===== config.mk =====
export PLATFORM = asap7
export DESIGN_NAME = button_conditioner
export DESIGN_NICKNAME = d
export VERILOG_FILES = /design/src/rtl/button_conditioner.sv
export SDC_FILE = /design/constraint.sdc
export NUM_CORES = 1
export LEC_CHECK = 0
export BUFFER_PORTS_ARGS = -buffer_cell BUFx4_ASAP7_75t_R
export CAP_MARGIN = 20
export CORE_ASPECT_RATIO = 1.1
export CORE_MARGIN = 2
export CORE_UTILIZATION = 45
export CORNER = BC
export CTS_CLUSTER_SIZE = 12
export DETAILED_ROUTE_END_ITERATION = 16
export PLACE_DENSITY_LB_ADDON = 0.15
export SETUP_SLACK_MARGIN = 5.0
export SLEW_MARGIN = 20
export SYNTH_ARGS = -nofsm -noshare
export SYNTH_HDL_FRONTEND = slang
export SYNTH_SLANG_ARGS = --single-unit

===== constraint.sdc =====
# times in ps, capacitances in fF
create_clock -name pixel_clk -period 430 [get_ports pixel_clk]
set_input_delay 107.5 -clock pixel_clk [delete_from_list [all_inputs] [get_ports pixel_clk]]
set_output_delay 107.5 -clock pixel_clk [all_outputs]
set_load 0.5 [all_outputs]

===== src/rtl/button_conditioner.sv =====
// Pushbutton front end: per-input 2-flop sync + debounce, frame-latched movement, rate-limited fire pulse.
// Define BUTTON_AUTOFIRE_EN to re-arm fire automatically at the end of cooldown while the button is held.
module button_conditioner #(
    parameter int DEBOUNCE_CYCLES      = 742500,
    parameter int FIRE_COOLDOWN_FRAMES = 8
) (
    input  logic pixel_clk,
    input  logic rst,
    input  logic fsync,
    input  logic right_raw,
    input  logic left_raw,
    input  logic fire_raw,
    output logic right_db,
    output logic left_db,
    output logic fire_db,
    output logic move_right,
    output logic move_left,
    output logic fire_pulse,
    output logic fire_busy
);
    localparam int NIN = 3;
    localparam int CW  = $clog2(DEBOUNCE_CYCLES);
    localparam int FW  = $clog2(FIRE_COOLDOWN_FRAMES + 1);
    localparam logic [CW-1:0] CNT_LAST = CW'(DEBOUNCE_CYCLES - 1);
    localparam logic [FW-1:0] CD_LOAD  = FW'(FIRE_COOLDOWN_FRAMES);
    localparam logic [FW-1:0] CD_ONE   = FW'(1);

    typedef enum logic [1:0] {IDLE, ARMED, COOLDOWN, WAIT_RELEASE} fire_state_e;

    logic [NIN-1:0] raw;
    logic [NIN-1:0] db;

    assign raw = {fire_raw, left_raw, right_raw};

    for (genvar g = 0; g < NIN; g++) begin : g_in
        logic          sync1_q, sync2_q;
        logic          stable_q, stable_d;
        logic [CW-1:0] cnt_q, cnt_d;

        // Counter only runs while the synchronized level disagrees with the stable one.
        always_comb begin
            cnt_d    = '0;
            stable_d = stable_q;
            if (sync2_q != stable_q) begin
                if (cnt_q == CNT_LAST) stable_d = ~stable_q;
                else                   cnt_d    = cnt_q + 1'b1;
            end
        end

        always_ff @(posedge pixel_clk) begin
            if (rst) begin
                sync1_q  <= 1'b0;
                sync2_q  <= 1'b0;
                stable_q <= 1'b0;
                cnt_q    <= '0;
            end else begin
                sync1_q  <= raw[g];
                sync2_q  <= sync1_q;
                stable_q <= stable_d;
                cnt_q    <= cnt_d;
            end
        end

        assign db[g] = stable_q;
    end

    assign right_db = db[0];
    assign left_db  = db[1];
    assign fire_db  = db[2];

    logic move_right_q, move_left_q;

    always_ff @(posedge pixel_clk) begin
        if (rst) begin
            move_right_q <= 1'b0;
            move_left_q  <= 1'b0;
        end else if (fsync) begin
            move_right_q <= db[0] & ~db[1];
            move_left_q  <= db[1] & ~db[0];
        end
    end

    assign move_right = move_right_q;
    assign move_left  = move_left_q;

    fire_state_e   state_q;
    logic [FW-1:0] cd_q;
    logic          fire_db_d_q, fire_pulse_q, fire_busy_q;
    logic          fire_rise;

    assign fire_rise = db[2] & ~fire_db_d_q;

    // Presses outside IDLE are dropped; a press coinciding with fsync still waits a full frame.
    always_ff @(posedge pixel_clk) begin
        if (rst) begin
            state_q      <= IDLE;
            cd_q         <= '0;
            fire_db_d_q  <= 1'b0;
            fire_pulse_q <= 1'b0;
            fire_busy_q  <= 1'b0;
        end else begin
            fire_db_d_q  <= db[2];
            fire_pulse_q <= 1'b0;
            case (state_q)
                IDLE: begin
                    if (fire_rise) begin
                        state_q     <= ARMED;
                        fire_busy_q <= 1'b1;
                    end
                end
                ARMED: begin
                    if (fsync) begin
                        fire_pulse_q <= 1'b1;
                        cd_q         <= CD_LOAD;
                        state_q      <= COOLDOWN;
                    end
                end
                COOLDOWN: begin
                    if (fsync) begin
                        cd_q <= cd_q - 1'b1;
                        if (cd_q == CD_ONE) begin
`ifdef BUTTON_AUTOFIRE_EN
                            state_q <= db[2] ? ARMED : WAIT_RELEASE;
`else
                            state_q <= WAIT_RELEASE;
`endif
                        end
                    end
                end
                WAIT_RELEASE: begin
                    if (!db[2]) begin
                        state_q     <= IDLE;
                        fire_busy_q <= 1'b0;
                    end
                end
                default: begin
                    state_q     <= IDLE;
                    fire_busy_q <= 1'b0;
                end
            endcase
        end
    end

    assign fire_pulse = fire_pulse_q;
    assign fire_busy  = fire_busy_q;

endmodule


===== asap7_excerpts/config.mk =====
# From asap7/config.mk (excerpt)
# The design's config.mk overrides what is set with ?=.
export DONT_USE_CELLS          = *x1p*_ASAP7* *xp*_ASAP7*
export DONT_USE_CELLS          += SDF* ICG*
export IO_PLACER_H             ?= M4
export IO_PLACER_V             ?= M5
export MIN_ROUTING_LAYER       ?= M2
export MIN_CLK_ROUTING_LAYER   ?= M4
export MAX_ROUTING_LAYER       ?= M7

===== asap7_excerpts/tech.lef =====
# From asap7/lef/asap7_tech_1x_201209.lef (excerpt)
LAYER M2
  TYPE ROUTING ;
  DIRECTION HORIZONTAL ;
  WIDTH 0.018 ;
  PITCH 0.045 0.036 ;
END M2
LAYER M3
  TYPE ROUTING ;
  DIRECTION VERTICAL ;
  PITCH 0.036 ;
  WIDTH 0.018 ;
END M3
LAYER M4
  TYPE ROUTING ;
  DIRECTION HORIZONTAL ;
  PITCH 0.048 ;
  WIDTH 0.024 ;
END M4
LAYER M5
  TYPE ROUTING ;
  DIRECTION VERTICAL ;
  PITCH 0.048 ;
  WIDTH 0.024 ;
END M5
LAYER M6
  TYPE ROUTING ;
  DIRECTION HORIZONTAL ;
  PITCH 0.064 ;
  WIDTH 0.032 ;
END M6
LAYER M7
  TYPE ROUTING ;
  DIRECTION VERTICAL ;
  PITCH 0.064 ;
  WIDTH 0.032 ;
  TYPE ROUTING ;
  DIRECTION VERTICAL ;
END M7
# From asap7/lef/asap7sc7p5t_28_R_1x_220121a.lef (excerpt)
SITE asap7sc7p5t
  CLASS CORE ;
  SIZE 0.054 BY 0.270 ;
END asap7sc7p5t

===== asap7_excerpts/setRC.tcl =====
# From asap7/setRC.tcl (excerpt)
# kohm/um and fF/um, for estimates until the routed wires are extracted.
set_layer_rc -layer M2 -resistance 4.62311E-02 -capacitance 1.84542E-01
set_layer_rc -layer M3 -resistance 3.63251E-02 -capacitance 1.53955E-01
set_layer_rc -layer M4 -resistance 2.03083E-02 -capacitance 1.89434E-01
set_layer_rc -layer M5 -resistance 1.93005E-02 -capacitance 1.71593E-01
set_layer_rc -layer M6 -resistance 1.18619E-02 -capacitance 1.76146E-01
set_layer_rc -layer M7 -resistance 1.25311E-02 -capacitance 1.47030E-01
set_wire_rc -signal -resistance 3.23151E-02 -capacitance 1.73323E-01
set_wire_rc -clock -resistance 5.13971E-02 -capacitance 1.44549E-01

===== asap7_excerpts/cells.lib =====
/* Excerpt of the cell library that the flow read, with its values unchanged. It holds, for a
   selection of cell families, the type with the most instances after synthesis of the first run. It
   also covers part of the worst setup path after synthesis of the first run. Some of that path's
   arcs have their delay table, with only the index points near the path's slews and loads. Further
   tables are examples, with their first few index points only. Units and nominal conditions, the
   same in each file, are given once. Everything else is left out. */
/* asap7/lib/NLDM/asap7sc7p5t_INVBUF_RVT_FF_nldm_220122.lib.gz */
library (asap7sc7p5t_INVBUF_RVT_FF_nldm_211120) {
  delay_model : table_lookup;
  capacitive_load_unit (1,ff);
  leakage_power_unit : "1pW";
  time_unit : "1ps";
  voltage_unit : "1V";
  input_threshold_pct_fall : 50;
  input_threshold_pct_rise : 50;
  nom_temperature : 0;
  nom_voltage : 0.77;
  output_threshold_pct_fall : 50;
  output_threshold_pct_rise : 50;
  slew_lower_threshold_pct_fall : 10;
  slew_lower_threshold_pct_rise : 10;
  slew_upper_threshold_pct_fall : 90;
  slew_upper_threshold_pct_rise : 90;
  operating_conditions (PVT_0P77V_0C) {
    process : 1;
    temperature : 0;
    voltage : 0.77;
  }
  lu_table_template (delay_template_7x7_x1) {
    variable_1 : input_net_transition;
    variable_2 : total_output_net_capacitance;
  }
  cell (BUFx2_ASAP7_75t_R) {
    area : 0.0729;
    pin (Y) {
      direction : output;
      function : "A";
      timing () {
        related_pin : "A";
        timing_sense : positive_unate;
        timing_type : combinational;
        cell_rise (delay_template_7x7_x1) {
          index_1 ("5, 10");
          index_2 ("2.88, 5.76");
          values ( \
            "15.1458, 19.2469", \
            "16.6819, 20.7855" \
          );
        }
        cell_fall (delay_template_7x7_x1) {
          index_1 ("5, 10");
          index_2 ("11.52, 23.04, 46.08");
          values ( \
            "26.363, 39.8217, 66.6058", \
            "27.9712, 41.4448, 68.2199" \
          );
        }
      }
    }
    pin (A) {
      direction : input;
      capacitance : 0.577042;
    }
  }
  cell (BUFx3_ASAP7_75t_R) {
    area : 0.08748;
    pin (Y) {
      direction : output;
      function : "A";
      timing () {
        related_pin : "A";
        timing_sense : positive_unate;
        timing_type : combinational;
        cell_rise (delay_template_7x7_x1) {
          index_1 ("10, 20");
          index_2 ("2.88, 5.76, 11.52");
          values ( \
            "14.7776, 17.6644, 22.9715", \
            "17.495, 20.3944, 25.6585" \
          );
        }
      }
    }
    pin (A) {
      direction : input;
      capacitance : 0.693513;
    }
  }
  cell (INVx1_ASAP7_75t_R) {
    area : 0.04374;
    pin (Y) {
      direction : output;
      function : "!A";
      timing () {
        related_pin : "A";
        timing_sense : negative_unate;
        timing_type : combinational;
        cell_rise (delay_template_7x7_x1) {
          index_1 ("20, 40");
          index_2 ("1.44, 2.88");
          values ( \
            "11.5546, 16.0743", \
            "15.3862, 21.4407" \
          );
        }
      }
    }
    pin (A) {
      direction : input;
      capacitance : 0.683716;
    }
  }
}
/* asap7/lib/NLDM/asap7sc7p5t_SIMPLE_RVT_FF_nldm_211120.lib.gz */
library (asap7sc7p5t_SIMPLE_RVT_FF_nldm_250407) {
  lu_table_template (delay_template_7x7) {
    variable_1 : input_net_transition;
    variable_2 : total_output_net_capacitance;
  }
  power_lut_template (power_template_7x7) {
    variable_1 : input_transition_time;
    variable_2 : total_output_net_capacitance;
  }
  cell (AND3x1_ASAP7_75t_R) {
    area : 0.08748;
    cell_leakage_power : 64.4823;
    leakage_power () {
      value : 64.4823;
    }
    pin (Y) {
      direction : output;
      function : "(A * B * C)";
      timing () {
        related_pin : "A";
        timing_sense : positive_unate;
        timing_type : combinational;
        cell_rise (delay_template_7x7) {
          index_1 ("10, 20, 40, 80");
          index_2 ("0.72, 1.44");
          values ( \
            "17.3127, 19.9042", \
            "19.8466, 22.4517", \
            "23.2598, 25.891", \
            "28.0943, 30.7526" \
          );
        }
      }
      internal_power () {
        related_pin : "C";
        rise_power (power_template_7x7) {
          index_1 ("5, 10");
          index_2 ("0.72, 1.44, 2.88");
          values ( \
            "0.362125, 0.371959, 0.383826", \
            "0.351447, 0.361175, 0.373079" \
          );
        }
      }
    }
    pin (A) {
      direction : input;
      capacitance : 0.653322;
    }
    pin (B) {
      direction : input;
      capacitance : 0.612447;
    }
    pin (C) {
      direction : input;
      capacitance : 0.645417;
    }
  }
  cell (NAND2x1_ASAP7_75t_R) {
    area : 0.08748;
    cell_leakage_power : 73.0228;
    leakage_power () {
      value : 73.0228;
    }
    pin (Y) {
      direction : output;
      function : "(!A) + (!B)";
    }
    pin (A) {
      direction : input;
      capacitance : 1.07898;
    }
    pin (B) {
      direction : input;
      capacitance : 1.08055;
    }
  }
}
/* asap7/lib/NLDM/asap7sc7p5t_SEQ_RVT_FF_nldm_220123.lib */
library (asap7sc7p5t_SEQ_RVT_FF_nldm_220123) {
  power_lut_template (passive_power_template_7x1) {
    variable_1 : input_transition_time;
  }
  cell (DFFHQNx1_ASAP7_75t_R) {
    area : 0.2916;
    leakage_power () {
      value : 150.698;
    }
    pin (QN) {
      direction : output;
      function : "IQN";
    }
    pin (CLK) {
      direction : input;
      capacitance : 0.52201;
      internal_power () {
        when : "(!D * !QN)";
        fall_power (passive_power_template_7x1) {
          index_1 ("5, 10, 20");
          values ( \
            "0.729938, 0.724046, 0.718802" \
          );
        }
      }
    }
    pin (D) {
      direction : input;
      capacitance : 0.62135;
    }
    ff (IQN,IQNN) {
      clocked_on : "CLK";
      next_state : "!D";
    }
  }
}

# Yosys cells after proc, flatten, opt, wreduce, memory -nomap -nowiden
# Cells that the tools add are included.
# W data, S select, Z words.
[classes]
n_addsub = 4
eq_ne = 15
mux = 13
bitwise_logic = 11
n_reduce_logical = 13
[op_table]
columns = ["op", "count"]
rows = [
  ["$add A20 B1 Y20 const B", 3],
  ["$eq A20 B20 Y1 const B", 3],
  ["$mux W2", 5],
  ["$ne A2 B2 Y1 const B", 5],
  ["$reduce_or A3 Y1", 3],
  ["$mux W4", 2],
  ["$not A1 Y1", 8],
  ["$pmux W2 S4", 1],
  ["$pmux W4 S2", 1],
  ["$reduce_and A2 Y1", 3],
  ["$reduce_and A3 Y1", 2],
  ["$reduce_and A5 Y1", 1],
  ["$eq A2 B2 Y1 const B", 2],
  ["$eq A4 B1 Y1 const B", 1],
  ["$reduce_bool A2 Y1", 2],
  ["$sub A4 B1 Y4 const B", 1],
  ["$and A1 B1 Y1", 3],
  ["$mux W1", 3],
  ["$ne A1 B1 Y1", 3],
  ["$eq A2 B1 Y1 const B", 1],
  ["$logic_not A2 Y1", 1],
  ["$pmux W1 S2", 1],
  ["$reduce_or A2 Y1", 1],
]
[totals]
reg_bits = 80
input_bits = 6
output_inout_bits = 7

# Logic depth before layout (Yosys ltp)
# Gate-level depths: netlist of the first run.
[depth]
ltp_word = 4
ltp_mapped = 7

# Least setup slack after synthesis of the first run
# No wires, ideal clock.
[synth_path]
kind = "input -> register"
startpoint = "input rst"
endpoint = "register g_in[1].cnt_q[4]"
arrival_time_ps = 229.8
t_required_ps = 414.7
slack_ps = 184.9
stages = 6
cell_sequence = "BUFx2 -> INVx1 -> AND3x1 -> BUFx2 -> BUFx3 -> AND3x1"
[synth_between]
elab_chain_cells = 1
[synth_lines]
columns = ["item", "line", "text"]
rows = [
  ["start: declaration", "8", "input logic rst,"],
  ["$reduce_or A3 Y1 (no source line)", "n/a", ""],
  ["end signal: assignment", "60", "cnt_q <= cnt_d;"],
  ["end: declaration", "38", "logic [CW-1:0] cnt_q, cnt_d;"],
]
# No other way between the ends.
# A chain may end at the register's enable or synchronous reset.

# Worst setup path in the final report of the first run
[layout_path]
startpoint = "register g_in[2].stable_q, in the netlist fire_db"
endpoint = "output fire_db"
[layout_lines]
columns = ["item", "line", "text"]
rows = [
  ["start: declaration", "37", "logic stable_q, stable_d;"],
  ["start signal: assignment", "59", "stable_q <= stable_d;"],
  ["end: declaration", "15", "output logic fire_db,"],
]
# No word-level cell between the ends.

# Cells and area after synthesis of the first run, for the excerpt's cell types
[synth_cells_by_type]
columns = ["cell_type", "count", "area_um2"]
rows = [
  ["DFFHQNx1", 80, 23.328],
  ["AND3x1", 49, 4.287],
  ["NAND2x1", 39, 3.412],
  ["INVx1", 21, 0.919],
  ["BUFx2", 9, 0.656],
  ["BUFx3", 2, 0.175],
  ["other types (27)", 162, 17.409],
  ["total", 362, 50.184],
]

# Worst setup path after synthesis of the first run, arc by arc
# No wires, ideal clock.
[synth_path_start]
kind = "input -> register"
port_arrival_ps = 107.5
[synth_arcs]
columns = ["cell_type", "arc", "edge_in_out", "input_slew_ps", "load_fF", "cell_delay_ps"]
rows = [
  ["BUFx2", "A -> Y", "fall -> fall", 0.0, 11.52, 24.8],
  ["INVx1", "A -> Y", "fall -> rise", 31.2, 2.69, 18.4],
  ["AND3x1", "A -> Y", "rise -> rise", 23.2, 0.58, 19.9],
  ["BUFx2", "A -> Y", "rise -> rise", 8.6, 5.71, 20.3],
  ["BUFx3", "A -> Y", "rise -> rise", 19.8, 6.09, 20.6],
  ["AND3x1", "A -> Y", "rise -> rise", 15.5, 0.62, 18.4],
]
[synth_capture]
arrival_time_ps = 229.8
t_required_ps = 414.7
slack_ps = 184.9

==> results of run 1 <==
-- power by group through the flow --
stage	Clock [mW]	Combinational, mW	Sequential, mW
2_1_floorplan	0	0.00755	0.292
3_3_place_gp	0	0.00875	0.292
3_5_place_dp	0	0.00876	0.292
4_1_cts	0.197	0.00878	0.281
5_1_grt	0.205	0.00913	0.281
6_report	0.193	0.00865	0.281
-- routing by layer --
| layer | vias to the layer above | GRT usage (%) |
|---|---|---|
| M1 | 1268 | - |
| M2 | 1554 | 9.33 |
| M3 | 92 | 7.45 |
| M4 | 15 | 2.27 |
| M5 | 0 | 1.23 |
| M6 | 0 | 0 |
| M7 | - | 0 |
-- cells in the mapped netlist (9+ instances only) --
cell type,instances,area [µm²]
AND2x2,20,1.75
OR4x1,15,1.53
NOR2x1,13,1.14
NAND2x1,39,3.41
BUFx2,9,0.656
DFFHQNx1,80,23.3
OR2x2,11,0.962
AND3x1,49,4.29
INVx1,21,0.919
OAI21x1,12,1.40
OR3x1,23,2.01
XOR2x2,12,1.92
-- path summary, 6_finish.rpt --
path         depth (start not counted)           endpoint  slack (ps)
max                                  2            fire_db         182
min reg2reg                          1    g_in[1].sync2_q          32
min                                  1    g_in[1].sync2_q          32
max reg2reg                          5  g_in[1].cnt_q[16]         188
-- state kept, by name, summed over array words and instances (netlist names) --
name and cells:
cd_q 4, fire_busy 1, fire_db 1, fire_db_d_q 1, fire_pulse 1, g_in.cnt_q 60, g_in.sync1_q 3, g_in.sync2_q 3
left_db 1, move_left 1, move_right 1, right_db 1, state_q 2
-- cells by family (layout without fill, tap and decap cells) --
logic type	Yosys count	count (layout)	synth area share [%]
flip-flops	80	80	46.5
buffers and inverters	34	49	4.01
AND/OR/NAND/NOR	197	197	36.3
AO/OA/AOI/OAI	32	32	7.06
XOR/XNOR	19	19	6.10
-- per-stage QoR --
step | worst slack, ps | cells
2_1_floorplan | 185 | 362
3_5_place_dp | 152 | 441
5_1_grt | 175 | 457
3_3_place_gp | 154 | 441
4_1_cts | 180 | 457
6_report | 182 | 457
-- layout make-up --
class	count	area (µm²)
inverters	21	0.919
well taps	80	2.33
clock inverters	1	0.0729
flip-flops and latches	80	23.3
repair buffers	12	1.22
multi-input cells	248	24.8
clock buffers	15	1.76
fillers	530	53.4
==> results.json, run 1 <==
{
  "status": "finished clean",
  "crit_chain": "INVx1 -> BUFx4",
  "fmax_mhz": 4030,
  "cap_violations": 0,
  "power_frac_clock_pct": 39.9,
  "drive_gt1_share_pct": 26.8,
  "synthDistinctLibCells": 33,
  "clock_latency_ps": 47,
  "routedWlPerCell_um": 1.52,
  "drc": 0,
  "end_kind": "primary output",
  "cts-htree-levels": 3,
  "routabilityCongestion": 0.502,
  "io_buffers": 12,
  "hpwl_um": 490,
  "dieArea_um2": 212,
  "sw_frac_of_total_pct": 20.6,
  "synth-seq-cells": 80,
  "stdcell_area_um2": 54.5,
  "critPathLaunchType": "register",
  "grt_usage_pct": 4.12,
  "finalPower_mw": 0.483,
  "fin_nets": 378,
  "setup_viol": 0,
  "wl_m2_um": 309,
  "hold_ws_ps": 32.1,
  "switching_power_mw": 0.0996,
  "cp_data_arrival_time_ps": 141,
  "grt_pass1_vias": 2721,
  "utilization_pct": 50.5,
  "ys_warn_count": 1,
  "syn-cell-area_um2": 50.2,
  "drv_slew": 0,
  "cts_sinks": 80,
  "die_h_um": 15.1,
  "drtIter0Drc": 61,
  "power_frac_seq_pct": 58.3,
  "m3_length_um": 328,
  "critical_path_class": "register to primary output",
  "crit_required_ps": 323,
  "io_pins": 13,
  "grt_start_max_net_pins": 21,
  "yosysSeqAreaShare_pct": 46.5,
  "hold_viol": 0,
  "grt_setup_unrepaired": "no",
  "p_comb_share_pct": 1.8,
  "ant_nets": 0,
  "drt_pre_antenna_iters": 2,
  "placed_cell_area_um2": 52.6,
  "maxUsedRoutingLayer": "M5",
  "drt-total-wl_um": 695,
  "intPower_mw": 0.383,
  "clockBufferDepth": 2,
  "cp_max_fo": 5,
  "cts.repair.resized": 0,
  "grt_pass1_wl_um": 1160,
  "power.density_nw_per_um2": 8860,
  "postSynthCellCount": 362,
  "vias": 2929,
  "syn_avg_cell_area_um2": 0.139,
  "cts_root_buffer": "BUFx4",
  "fp.coreArea_um2": 108,
  "synthArstFlopShare_pct": 0,
  "startpoint": "fire_db",
  "layout_common_cells": "DFFHQNx1 (80), AND3x1 (49), NAND2x1 (39), OR3x1 (23)",
  "slew_headroom_pct": 67.6,
  "die_w_um": 14.1,
  "r2r-start": "g_in[1].cnt_q[0]",
  "crit_family": "flip-flops",
  "worstHoldPathType": "register to register",
  "m4_length_um": 40,
  "worstMarginPinSlew_ps": 104,
  "critPathSlowestCell": "DFFHQNx1",
  "p_leak_nw": 33.5,
  "fin_crit_sh_pct": 57.7,
  "layout_commonest_cell": "DFFHQNx1",
  "vias_per_cell": 6.41,
  "critPathMaxStageDelay_ps": 48,
  "numCtsBuffers": 9,
  "path_buf_inv": 2,
  "min-delay-start": "g_in[1].sync1_q",
  "gr-total-overflow": 0,
  "fin_skew_ps": 2.93,
  "start_util_pct": 46.5,
  "cts_tree": "done",
  "num_rows": 40,
  "hold_buffers": 0,
  "num_antenna_cells": 0,
  "finalCriticalPeriod_ps": 248,
  "cts_setup_buffers": 0,
  "fin_setup_tns_ps": 0,
  "clk_pin_slew_ps": 17,
  "synth-main-ff-cell": "DFFHQNx1",
  "ir_drop_v": 0.00360,
  "syn_to_final_growth_pct": 8.57,
  "synth.net_count": 368
}
Power figures use the tool's default switching activity.
==> run 2, diff against run 1 <==
==> constraint.sdc (replaced) <==
# times in ps, capacitances in fF
create_clock -name pixel_clk -period 250 [get_ports pixel_clk]
set_input_delay 62.5 -clock pixel_clk [delete_from_list [all_inputs] [get_ports pixel_clk]]
set_output_delay 62.5 -clock pixel_clk [all_outputs]
set_load 0.5 [all_outputs]
==> run 2 against run 1 <==
  * Combinational power up 97%
  * Sequential share of layout area down 0.68 points
  * Non-clock buffer count rose by 10
  * Sequential power is 72% higher
  * Global-route usage rose by 0.18 points
  * Die area unchanged
  * Clock power is 73% higher
  * Sequential cell count did not move
  * Via count shrank 0.41%
  * Clock skew up 0.42 ps
  * Power grew 72%
==> results.json, run 2 (synthesized netlist as in run 1, its figures left out) <==
{
  "syn_to_final_growth_pct": 10.3,
  "die_w_um": 14.1,
  "top_regs": "g_in.cnt_q (60), cd_q (4)",
  "slew_headroom_pct": 83.6,
  "crit_family": "simple AND/OR/NAND/NOR gates",
  "vias": 2917,
  "grt_setup_unrepaired": "no",
  "fin_skew_ps": 3.34,
  "wl_m2_um": 311,
  "finalCriticalPeriod_ps": 221,
  "cap_violations": 0,
  "num_antenna_cells": 0,
  "critPathLaunchType": "register",
  "layout_commonest_cell": "DFFHQNx1",
  "largest_reg_flops": 60,
  "cts_root_buffer": "BUFx4",
  "cts-htree-levels": 3,
  "fillers": 557,
  "p_leak_nw": 34.8,
  "io_pins": 13,
  "cp_max_fo": 13,
  "ant_nets": 0,
  "status": "finished clean",
  "grt_pass1_vias": 2775,
  "grt_pass1_wl_um": 1210,
  "hold_viol": 0,
  "drive_gt1_share_pct": 28.7,
  "hpwl_um": 501,
  "drv_slew": 0,
  "start_util_pct": 46.5,
  "clockBufferDepth": 2,
  "critical_path_class": "register to register",
  "routedWlPerCell_um": 1.48,
  "drtIter0Drc": 101,
  "drt-total-wl_um": 693,
  "fin_setup_tns_ps": 0,
  "drt_pre_antenna_iters": 4,
  "routabilityCongestion": 0.506,
  "cp_data_arrival_time_ps": 262,
  "critPathMaxStageDelay_ps": 52,
  "largest_register": "g_in.cnt_q",
  "ir_drop_v": 0.00744,
  "power.density_nw_per_um2": 15000,
  "die_h_um": 15.1,
  "numCtsBuffers": 9,
  "grt_usage_pct": 4.30,
  "worstMarginPinSlew_ps": 52.3,
  "path_buf_inv": 0,
  "critPathSlowestCell": "DFFHQNx1",
  "layout_common_cells": "DFFHQNx1 (80), AND3x1 (49), NAND2x1 (39), OR3x1 (23)",
  "cts_sinks": 80,
  "num_rows": 40,
  "fin_crit_sh_pct": 88.2,
  "vias_per_cell": 6.25,
  "grt_start_max_net_pins": 21,
  "m4_length_um": 35,
  "cts_setup_buffers": 0,
  "clk_pin_slew_ps": 19,
  "cts_tree": "done",
  "worstHoldPathType": "primary input to register",
  "fp.coreArea_um2": 108,
  "io_buffers": 12,
  "fin_nets": 388,
  "hold_ws_ps": 30.1,
  "setup_viol": 0,
  "dieArea_um2": 212,
  "clock_latency_ps": 48,
  "drc": 0,
  "end_kind": "register",
  "m3_length_um": 330,
  "crit_chain": "OR5x2 -> OR4x2 -> OR3x4 -> XNOR2x2 -> AND2x2",
  "crit_required_ps": 291,
  "cts.repair.resized": 0,
  "gr-total-overflow": 0,
  "hold_buffers": 0,
  "fmax_mhz": 4530
}
run 2: worst paths after layout:
check	from	endpoint	cells after the start	slack, ps
min	fire_raw	g_in[2].sync1_q	2	30
max	g_in[2].cnt_q[0]	g_in[2].cnt_q[19]	5	29
max reg2reg	g_in[2].cnt_q[0]	g_in[2].cnt_q[19]	5	29
min reg2reg	g_in[1].sync1_q	g_in[1].sync2_q	1	32
run 2: routing by layer:
layer | track usage (%) | share of wire [%] | up-vias
M7 | 0 | 0 | -
M2 | 9.80 | 45 | 1528
M5 | 1.36 | 2.2 | 0
M1 | - | - | 1288
M4 | 2.10 | 5.1 | 19
M6 | 0 | 0 | 0
M3 | 7.87 | 48 | 82
run 2: area by class of cell:
class                           instances  area [µm²]  share of cell area [%]
Clock inverter                          4       0.292                   0.527
Tap cell                               80        2.33                    4.21
Inverter                               21       0.919                    1.66
Sequential cell                        80        23.3                    42.1
Clock buffer                           12        1.55                    2.79
Multi-Input combinational cell        248        24.8                    44.9
Timing Repair Buffer                   22        2.10                    3.79
run 2: worst reg2reg max path, delay by kind of cell (launching register included):
| family | cells | stage delay, ps |
|---|---|---|
| XOR/XNOR | 1 | 21 |
| flip-flops | 1 | 52 |
| AND/OR/NAND/NOR | 4 | 141 |
run 2: stage by stage:
step	instance area, µm²	setup WS [ps]	instances	power, mW	util (%)
after floorplan	50.2	28.0	362	0.515	-
after global placement	53.5	28.0	451	0.519	49.6
after detailed placement	53.5	25.8	451	0.519	49.6
after CTS	55.4	29.9	467	0.839	51.3
after global routing	55.4	25.7	467	0.853	51.3
final	55.4	29.4	467	0.833	51.3
run 2: power by group:
group	internal, mW	leakage, nW	switching (mW)
Clock	0.162	1.47	0.171
Combinational	0.00794	20.1	0.00899
Sequential	0.482	13.2	0.00178
Total	0.651	34.8	0.181
==> run 3, diff against run 2 <==
--- a/config.mk
+++ b/config.mk
@@ -8,7 +8,6 @@
 export BUFFER_PORTS_ARGS = -buffer_cell BUFx4_ASAP7_75t_R
 export CAP_MARGIN = 20
 export CORE_ASPECT_RATIO = 1.1
-export CORE_MARGIN = 2
 export CORE_UTILIZATION = 45
 export CORNER = BC
 export CTS_CLUSTER_SIZE = 12
==> run 3 against run 2 <==
  * Combinational power increased by 5%
  * Die area shrank 26%
  * Clock skew is essentially flat
  * Critical path depth did not move
  * Clock-buffer cell count rose by 2
  * Core utilization grew 0.73 points
  * Cell count increased by 0.64%
  * Maximum frequency is 0.87% higher
  * First-iteration DRC count decreased by 5.9%
  * Critical path type unchanged
  * Largest power group unchanged
  * Power up 9.3%
  * Global-route usage is 1.6 points higher
==> results.json, run 3 (synthesized netlist as in run 1, its figures left out) <==
{
  "hold_viol": 0,
  "cts_root_buffer": "BUFx4",
  "start_util_pct": 46.5,
  "path_buf_inv": 0,
  "layout_commonest_cell": "DFFHQNx1",
  "numCtsBuffers": 9,
  "drc": 0,
  "worstMarginPinSlew_ps": 51.2,
  "syn_to_final_growth_pct": 11.9,
  "final_cells": 470,
  "end_kind": "register",
  "vias_per_cell": 6.42,
  "top_regs": "g_in.cnt_q (60), cd_q (4)",
  "drt_pre_antenna_iters": 3,
  "drtIter0Drc": 95,
  "fp.coreArea_um2": 108,
  "gr-total-overflow": 0,
  "crit_family": "simple AND/OR/NAND/NOR gates",
  "cts-htree-levels": 3,
  "die_w_um": 12.1,
  "critical_path_class": "register to register",
  "fillers": 539,
  "clockBufferDepth": 2,
  "cp_data_arrival_time_ps": 259,
  "m3_length_um": 329,
  "cp_max_fo": 13,
  "layout_common_cells": "DFFHQNx1 (80), AND3x1 (49), NAND2x1 (39), OR3x1 (23)",
  "fin_nets": 391,
  "fin_skew_ps": 3.31,
  "io_pins": 13,
  "cap_violations": 0,
  "worst_slack_ps": 31.3,
  "pre_cts_ws_ps": 29.1,
  "cts_setup_buffers": 0,
  "ir_drop_v": 0.00572,
  "grt_usage_pct": 5.87,
  "num_antenna_cells": 0,
  "grt_pass1_vias": 2886,
  "critPathMaxStageDelay_ps": 48,
  "status": "finished clean",
  "grt_pass1_wl_um": 1200,
  "largest_reg_flops": 60,
  "hpwl_um": 499,
  "setup_viol": 0,
  "crit_required_ps": 290,
  "dp.cells": 454,
  "worstHoldPathType": "primary input to register",
  "vias": 3018,
  "crit_chain": "OR5x2 -> OR4x2 -> OR3x4 -> XNOR2x2 -> AND2x2",
  "grt_start_max_net_pins": 21,
  "drv_slew": 0,
  "critPathSlowestCell": "OR4x2",
  "power.density_nw_per_um2": 16200,
  "routedWlPerCell_um": 1.48,
  "slew_headroom_pct": 84.0,
  "wl_m2_um": 316,
  "clk_pin_slew_ps": 19,
  "clock_latency_ps": 48,
  "m4_length_um": 28,
  "fin_setup_tns_ps": 0,
  "cts.repair.resized": 0,
  "finalCriticalPeriod_ps": 219,
  "hold_buffers": 0,
  "hold_ws_ps": 30.1,
  "grt_setup_unrepaired": "no",
  "critPathLaunchType": "register",
  "drt-total-wl_um": 697,
  "cts_tree": "done",
  "fin_crit_sh_pct": 87.5,
  "die_h_um": 13.1,
  "ant_nets": 0,
  "p_leak_nw": 35.8,
  "routabilityCongestion": 0.497,
  "fmax_mhz": 4570,
  "dieArea_um2": 158,
  "io_buffers": 12,
  "largest_register": "g_in.cnt_q",
  "drive_gt1_share_pct": 29.2,
  "cts_sinks": 80,
  "num_rows": 40
}
run 3: cell count changes in the layout (fill, tap and decap cells not counted):
cell	before	now
BUFx12	0	1
BUFx24	1	2
BUFx3	10	13
INVx3	4	2
run 3: metrics by stage:
| step | area, µm² | power, mW | util (%) |
|---|---|---|---|
| 2_1_floorplan | 50.2 | 0.515 | - |
| 3_3_place_gp | 53.8 | 0.520 | 49.9 |
| 3_5_place_dp | 53.8 | 0.520 | 49.9 |
| 5_1_grt | 56.1 | 0.929 | 52.0 |
| 4_1_cts | 56.1 | 0.916 | 52.0 |
| 6_report | 56.1 | 0.910 | 52.0 |
run 3: final cells by class:
cell class	count	area (µm²)	share of cell area, %
clock buffers	14	2.22	3.95
clock inverters	2	0.146	0.260
inverters	21	0.919	1.64
multi-input cells	248	24.8	44.2
flip-flops and latches	80	23.3	41.5
well taps	80	2.33	4.15
repair buffers	25	2.36	4.21
run 3: where the power goes:
part	switching, mW	internal (mW)
Combinational	0.00951	0.00835
Sequential	0.00133	0.482
Clock	0.172	0.238
run 3: worst reg2reg max path: cells and delay by family (launching register included):
family           cells  stage delay [ps]
flip-flops           1               47
AND/OR/NAND/NOR      4              143
XOR/XNOR             1               22
run 3: layer usage:
layer | vias up | global-route usage (%) | part of all wire, %
M6 | 0 | 0 | 0
M5 | 0 | 2.73 | 3.2
M7 | - | 0 | 0
M2 | 1628 | 13.5 | 45
M3 | 74 | 11.0 | 47
M4 | 23 | 1.68 | 4.0
M1 | 1293 | - | -
run 3: path summary, 6_finish.rpt:
| path | startpoint | end | slack (ps) | cells after the start |
|---|---|---|---|---|
| max | g_in[2].cnt_q[2] | g_in[2].cnt_q[19] | 31 | 5 |
| min | right_raw | g_in[0].sync1_q | 30 | 2 |
| max reg2reg | g_in[2].cnt_q[2] | g_in[2].cnt_q[19] | 31 | 5 |
| min reg2reg | g_in[1].sync1_q | g_in[1].sync2_q | 30 | 1 |
